## config.mk

```make
export PLATFORM = asap7
export DESIGN_NAME = apb_cmd_master
export DESIGN_NICKNAME = d
export VERILOG_FILES = /design/src/rtl/apb_pkg.sv /design/src/rtl/apb_cmd_master.sv
export SDC_FILE = /design/constraint.sdc
export NUM_CORES = 1
export LEC_CHECK = 0
export BUFFER_PORTS_ARGS = -buffer_cell BUFx4_ASAP7_75t_R
export CORE_AREA = 1 1 11.3 15.5
export CORNER = BC
export CTS_CLUSTER_DIAMETER = 10
export DETAILED_ROUTE_END_ITERATION = 8
export DIE_AREA = 0 0 12.3 16.5
export PLACE_DENSITY_LB_ADDON = 0.1
export SYNTH_ARGS = -nofsm -noshare
export SYNTH_HDL_FRONTEND = slang
export SYNTH_SLANG_ARGS = --single-unit
export TNS_END_PERCENT = 100
```

## constraint.sdc

```tcl
# times in ps, capacitances in fF
create_clock -name p_clk -period 220 [get_ports p_clk]
set_input_delay 44 -clock p_clk [delete_from_list [all_inputs] [get_ports p_clk]]
set_output_delay 44 -clock p_clk [all_outputs]
set_load 0.5 [all_outputs]
```

## src/rtl/apb_pkg.sv

```systemverilog
// Shared APB definitions: requester FSM states and the register map
// of the clock-counter slave.
package apb_pkg;

  typedef enum logic [1:0] {
    IDLE,
    SETUP,
    ACCESS,
    RESP
  } apb_mst_state_e;

  localparam logic [31:0] CTRL_START = 32'h0;
  localparam logic [31:0] CTRL_STOP  = 32'h4;
  localparam logic [31:0] STATUS     = 32'h8;

endpackage

```

## src/rtl/apb_cmd_master.sv

```systemverilog
// APB requester: one host command at a time through SETUP/ACCESS,
// with a bounded wait-state timeout and a valid/ready response port.
module apb_cmd_master
  import apb_pkg::*;
#(
  parameter int ADDR_W  = 32,
  parameter int DATA_W  = 32,
  parameter int TIMEOUT = 16
) (
  input  logic              p_clk,
  input  logic              prst_n,
  input  logic              cmd_valid,
  output logic              cmd_ready,
  input  logic              cmd_write,
  input  logic [ADDR_W-1:0] cmd_addr,
  input  logic [DATA_W-1:0] cmd_wdata,
  output logic              rsp_valid,
  input  logic              rsp_ready,
  output logic [DATA_W-1:0] rsp_rdata,
  output logic              rsp_err,
  output logic              rsp_tmo,
  output logic [ADDR_W-1:0] p_addr,
  output logic              p_sel,
  output logic              p_en,
  output logic              p_write,
  output logic [DATA_W-1:0] p_wrdata,
  input  logic              p_ready,
  input  logic [DATA_W-1:0] p_rdata,
  input  logic              p_slverr
);

  localparam int TMO_W =
    (TIMEOUT < 1) ? 1 : $clog2(TIMEOUT + 1);
  localparam logic [TMO_W-1:0] TMO_LAST =
    TMO_W'((TIMEOUT < 1) ? 0 : TIMEOUT - 1);

  apb_mst_state_e   state;
  logic [TMO_W-1:0] tmo_cnt;

  assign cmd_ready = (state == IDLE);

  always_ff @(posedge p_clk or negedge prst_n) begin
    if (!prst_n) begin
      state     <= IDLE;
      p_sel     <= 1'b0;
      p_en      <= 1'b0;
      p_write   <= 1'b0;
      p_addr    <= '0;
      p_wrdata  <= '0;
      rsp_valid <= 1'b0;
      rsp_rdata <= '0;
      rsp_err   <= 1'b0;
      rsp_tmo   <= 1'b0;
      tmo_cnt   <= '0;
    end else begin
      unique case (state)
        IDLE: begin
          if (cmd_valid) begin
            if (cmd_addr[1:0] == 2'b00) begin
              p_addr   <= cmd_addr;
              p_write  <= cmd_write;
              p_wrdata <= cmd_wdata;
              p_sel    <= 1'b1;
              state    <= SETUP;
            end else begin
              // Misaligned: answer with an error, no bus cycle.
              rsp_valid <= 1'b1;
              rsp_err   <= 1'b1;
              rsp_tmo   <= 1'b0;
              rsp_rdata <= '0;
              state     <= RESP;
            end
          end
        end
        SETUP: begin
          p_en    <= 1'b1;
          tmo_cnt <= '0;
          state   <= ACCESS;
        end
        ACCESS: begin
          if (p_ready) begin
            rsp_rdata <= p_write ? '0 : p_rdata;
            rsp_err   <= p_slverr;
            rsp_tmo   <= 1'b0;
            rsp_valid <= 1'b1;
            p_sel     <= 1'b0;
            p_en      <= 1'b0;
            state     <= RESP;
          end else if (TIMEOUT != 0 && tmo_cnt == TMO_LAST) begin
            rsp_rdata <= '0;
            rsp_err   <= 1'b1;
            rsp_tmo   <= 1'b1;
            rsp_valid <= 1'b1;
            p_sel     <= 1'b0;
            p_en      <= 1'b0;
            state     <= RESP;
          end else if (tmo_cnt != '1) begin
            tmo_cnt <= tmo_cnt + TMO_W'(1);
          end
        end
        RESP: begin
          if (rsp_ready) begin
            rsp_valid <= 1'b0;
            state     <= IDLE;
          end
        end
        default: state <= IDLE;
      endcase
    end
  end

endmodule

```

==> results by group, run 1 <==
Run status
  – Status: complete, no violations

Worst setup path
  – R2r startpoint: state[0]
  – Reg2reg end: p_wrdata[7]
  – Slowest cell on crit path: DFFASRHQNx1
  – Internal reg-to-reg setup slack: between 20 and 25 ps
  – Crit. Startpoint: state[0]
  – CP Capture Type: output port
  – CP Max Fanout: 6
  – Worst path required time: around 180 ps
  – Data arrival time of the critical path: ~150 ps
  – Slowest stage delay, CP: ~60 ps
  – Startpoint type of the worst setup path: register
  – Worst setup path category: reg2out
  – FF-to-FF path depth: 5
  – Worst setup endpoint: cmd_ready
  – CP cell instances: AND2x4 -> BUFx4

Timing
  – Final setup viols: 0
  – Final max-slew violation count: 0
  – Fin crit share: 89.5%
  – Fmax: roughly 5100 MHz
  – Hold Vio Cnt, Final: 0
  – RSZ-0062 raised after global routing: false
  – Slew @ Worst Pin: around 130 ps
  – Slew headroom: 59.6%
  – Min cycle time layout: slightly below 200 ps
  – Setup TNS: 0 ps
  – Max Clock Skew: ~4.6 ps

Floorplanning
  – Die width: 12.3 microns
  – Die area: 203 sq um
  – Die height: 16.5 microns
  – Core area: ~150 sq um
  – IO Count: between 200 and 250
  – Num rows: 53
  – Starting Density: 48.8%

CTS
  – CTS root buf: BUFx4
  – Inserted Clock Buffers: 9
  – Clock Path Buffers: 2
  – # clock sinks: between 100 and 150
  – TritonCTS clock tree: done
  – Worst skew pair latency: roughly 51 ps
  – Clock Pin Slew Worst Setup and Hold Paths: 24 ps
  – Htree depth: 3

Drt
  – Wl on M2: between 500 and 600 microns
  – M4 WL: roughly 200 microns
  – Via-to-Cell Ratio: 5.93
  – Detailed Route Iter0 Violations: 211
  – DRC viols: 0
  – DR pass1 iterations: 4
  – Routed wl M3: 759 microns
  – Drt total wl: 1620 microns
  – Antenna-violating nets left: 0
  – Wire length per cell: 1.78 microns
  – Via total after detailed routing: 5,378

Synth
  – Async SR Flop Fraction: 100%
  – Count leader, synth: DFFASRHQNx1
  – Commonest cells in the netlist: 109 x DFFASRHQNx1, 108 x INVx1, 101 x NOR2x1
  – Synth Flop Type: DFFASRHQNx1
  – Synth Register Bits: between 100 and 150
  – Leading post-synthesis cells by cell area: DFFASRHQNx1 58%, NOR2x1 12%, AO21x1 8.4%
  – Yosys top cell area share: 57.6%
  – Post-Syn Area: between 70 and 80 sq um
  – Synth area leader: DFFASRHQNx1
  – Synth cell types: 24
  – Post-synthesis cell count: 482
  – Syn_area_per_cell: 0.149 sq um
  – Ys Warns: 1
  – Post-synthesis sequential area ratio: 57.6%

Pwr
  – VDD IR max: 0.0118 V
  – PD cells: 36,100 nW/um^2
  – Static leakage: 47.1 nW

Final layout
  – Area Growth Syn to Fin: 42.3%
  – Nets: 899
  – Antenna Cells: 0
  – Share of layout cells above drive strength 1: a little under a third
  – Design area: 102 sq um

Place
  – GPL Wtd Cong: roughly 0.54
  – PortBufs: 205
  – Dpl cell area: 99.9 sq um
  – Post-DP HPWL: 1270 microns

Global routing
  – First-pass GRT wire length: 2520 microns
  – All-layer global routing usage: 9.65%
  – Largest net degree at the start of global routing: 49
  – Total grt overflow: 0
  – Vias in the first global route: 5,275

Flow run
  – # Max-Cap Violations: 0

Hold path
  – Hold Crit Class: in2reg
-- per-layer routing --
layer  global-route usage [%]  share of wire, %  vias to the layer above
M1                          -                 -                     2036
M2                       20.4                33                     2841
M3                       18.8                47                      378
M4                       3.82                13                      121
M5                       4.75               7.5                        2
M6                          0                 0                        0
M7                          0                 0                        -
-- report_power, final --
group / internal (mW) / total [mW] / switching [mW]
registers: 1.25 / 1.52 / 0.276
clock network: 0.169 / 0.431 / 0.263
logic: 1.08 / 1.73 / 0.651
-- stage by stage --
stage	cells	setup WS (ps)	power, mW	util, %	hold slack (ps)
floorplan	590	38.6	2.49	-	27.1
global placement	890	36.7	3.25	68.0	39.1
detailed placement	890	34.0	3.28	68.0	39.6
CTS	906	23.0	3.70	69.4	0.443
global route	907	18.9	3.81	69.5	5.14
finish	907	23.1	3.68	69.5	8.44
-- layout make-up --
type	count	area, sq um
clock buffer	11	1.33
clock inverter	5	0.714
fill	805	44.8
inverter	108	4.72
multi-input combinational	239	23.6
sequential	109	41.3
tap	106	3.09
tie	109	4.77
timing repair buffer	220	22.5
-- sequential cells by signal, summed over array words and instances, names as in the netlist --
signal	count
p_write	1
state	2
p_addr	32
p_sel	1
p_wrdata	32
rsp_rdata	32
tmo_cnt	5
p_en	1
rsp_tmo	1
rsp_valid	1
rsp_err	1
-- critical path: cells and delay by family, from the launching register on --
kind          cells  cell delay [ps]
flops             1               60
simple gates      1               23
buf+inv           1               18
-- cells by family after synthesis --
logic type | count (synthesis) | synth area share (%)
other cells | 1 | 0.0610
compound gates | 117 | 17.7
flops | 109 | 57.6
simple gates | 122 | 15.0
buf+inv | 133 | 9.62
-- placed cells by master (no fill, tap or decap), types with 4 or more instances in the layout --
cell type / count
DFFASRHQNx1: 109
AO21x1: 69
TIEHIx1: 109
AOI21x1: 5
BUFx4: 214
BUFx3: 9
BUFx6f: 5
AND3x1: 5
AND2x2: 4
AO221x1: 32
NOR2x1: 101
INVx1: 108
-- repair_timing --
item                      in CTS  in global routing
setup buffers                  0                  0
resized for setup              0                  0
hold endpoints to repair       0                  6
hold buffers                   0                  1
-- worst min-delay path by stage --
stage,start,to,depth (start not counted)
2_1_floorplan,prst_n,p_addr[0],0
3_3_place_gp,p_en,p_en,1
3_5_place_dp,p_en,p_en,1
4_1_cts,prst_n,p_wrdata[30],1
5_1_grt,cmd_wdata[26],p_wrdata[26],2
6_report,cmd_addr[28],p_addr[28],2
No activity file was read; power rests on OpenSTA's default activity.
==> run 2: changes to the inputs <==
--- a/config.mk
+++ b/config.mk
@@ -6,11 +6,11 @@
 export NUM_CORES = 1
 export LEC_CHECK = 0
 export BUFFER_PORTS_ARGS = -buffer_cell BUFx4_ASAP7_75t_R
-export CORE_AREA = 1 1 11.3 15.5
+export CORE_AREA = 1 1 11.2 15.4
 export CORNER = BC
 export CTS_CLUSTER_DIAMETER = 10
 export DETAILED_ROUTE_END_ITERATION = 8
-export DIE_AREA = 0 0 12.3 16.5
+export DIE_AREA = 0 0 12.2 16.4
 export PLACE_DENSITY_LB_ADDON = 0.1
 export SYNTH_ARGS = -nofsm -noshare
 export SYNTH_HDL_FRONTEND = slang
==> run 2 against run 1 <==
Net effect:
- register-to-register slack got worse by 9 ps
- flip-flop and latch count unchanged
- via count decreased by 0.13%
- first-iteration DRC count increased by 1.4%
- fmax decreased by 3.9%
- total power decreased by 0.79%
- clock-buffer cell count decreased by 1
- combinational power about the same
==> results by group, run 2 (synthesis gave the netlist of run 1 again) <==
Run status
  – Status: complete, no violations

Drt
  – Detailed Route Iter0 Violations: 214
  – Via total after detailed routing: ~5,400
  – DR pass1 iterations: 6
  – Routed wl M3: 779 microns
  – DRC viols: 0
  – Drt total wl: 1610 microns
  – Wire length per cell: 1.77 microns
  – Antenna-violating nets left: 0
  – M4 WL: 191 microns
  – Wl on M2: roughly 520 microns
  – Via-to-Cell Ratio: 5.92

Timing
  – Fin crit share: 93.1%
  – Final max-slew violation count: 0
  – Final setup viols: 0
  – Hold Vio Cnt, Final: 0
  – Max Clock Skew: about 4.3 ps
  – Slew @ Worst Pin: 119 ps
  – Hold WS: 4.56 ps
  – Min cycle time layout: ~200 ps
  – Slew headroom: 62.8%
  – RSZ-0062 raised after global routing: false
  – Fmax: roughly 4900 MHz
  – Setup TNS: 0 ps

Worst setup path
  – Internal reg-to-reg setup slack: 15 ps
  – FF-to-FF path depth: 4
  – CP Capture Type: register
  – Startpoint type of the worst setup path: register
  – Worst setup path category: reg2reg
  – Reg2reg end: rsp_rdata[4]
  – Data arrival time of the critical path: 249 ps
  – Worst path required time: 264 ps
  – CP Max Fanout: 34
  – R2r startpoint: tmo_cnt[1]

Hold path
  – Hold Crit Class: in2async

Pwr
  – PD cells: approximately 36,000 nW/um^2
  – VDD IR max: 0.0123 V
  – Static leakage: between 40 and 50 nW

Final layout
  – Share of layout cells above drive strength 1: a little under a third
  – Commonest non-fill, non-tap cells in the layout: 214 x BUFx4, 109 x DFFASRHQNx1, 109 x TIEHIx1
  – Antenna Cells: 0
  – Area Growth Syn to Fin: 41.9%
  – Nets: 900
  – Final core occ: 70.1%
  – Commonest non-fill, non-tap cell in the layout: BUFx4
  – Largest registers: p_addr: 32 flops, p_wrdata: 32 flops, rsp_rdata: 32 flops

Floorplanning
  – Core area: 145 sq um
  – IO Count: between 200 and 250
  – Die width: about 12 microns
  – Num rows: 53
  – Die height: between 15 and 20 microns
  – Die area: 200 sq um
  – Starting Density: 49.4%

CTS
  – # clock sinks: 109
  – TritonCTS clock tree: done
  – CTS hold repair buffers: 0
  – Worst skew pair latency: 50 ps
  – Htree depth: 3
  – Inserted Clock Buffers: 9
  – Post_cts resized: 0
  – Clock Path Buffers: 2
  – Clock Pin Slew Worst Setup and Hold Paths: 23 ps
  – Post-CTS Setup Inserts: 0
  – CTS root buf: BUFx4

Global routing
  – All-layer global routing usage: 9.78%
  – First-pass GRT wire length: 2540 microns
  – Vias in the first global route: 5,270
  – Largest net degree at the start of global routing: 39
  – Total grt overflow: 0

Place
  – PortBufs: 205
  – GPL Wtd Cong: 0.549
  – Post-DP HPWL: 1270 microns

Flow run
  – # Max-Cap Violations: 0
==> run 2: final cells by class <==
cell class	instances	area, sq um
Clock buffer	10	1.09
Clock inverter	6	0.539
Fill cell	747	43.5
Inverter	108	4.72
Multi-Input combinational cell	239	23.6
Sequential cell	109	41.3
Tap cell	106	3.09
Tie cell	109	4.77
Timing Repair Buffer	221	22.7
==> run 2: worst max path at each step <==
| stage | from | to | slack (ps) | depth (start not counted) |
|---|---|---|---|---|
| global route | tmo_cnt[1] | rsp_rdata[4] | 14 | 4 |
| global placement | tmo_cnt[1] | rsp_rdata[3] | 29 | 4 |
| detailed placement | tmo_cnt[1] | rsp_rdata[7] | 24 | 4 |
| finish | tmo_cnt[1] | rsp_rdata[4] | 15 | 4 |
| floorplan | tmo_cnt[0] | rsp_rdata[18] | 39 | 5 |
| CTS | tmo_cnt[1] | rsp_rdata[4] | 20 | 4 |
==> run 2: critical path: stages (launching register included) <==
cell	delay, ps
DFFASRHQNx1	54
OR4x1	37
OR2x2	22
AO22x2	42
AO221x1	31
==> run 2: layer usage <==
layer / GRT usage, % / vias up / part of all wire (%)
M1: - / 2038 / -
M2: 20.6 / 2815 / 33
M3: 19.6 / 388 / 48
M4: 3.89 / 130 / 12
M5: 4.27 / 0 / 6.9
M6: 0 / 0 / 0
M7: 0 / - / 0
==> run 2: through the flow <==
stage	worst slack (ps)	instance area, sq um	total power, mW	std cells
global placement	28.8	100	3.25	892
finish	15.2	102	3.65	908
global route	13.6	102	3.78	908
floorplan	38.6	76.4	2.49	590
CTS	20.1	102	3.67	908
detailed placement	24.1	100	3.28	892
==> run 2: power by group <==
group,total [mW],internal [mW],switching (mW),leakage (nW)
clock network,0.397,0.139,0.258,1.24
registers,1.52,1.25,0.274,12.7
logic,1.74,1.08,0.657,33.2
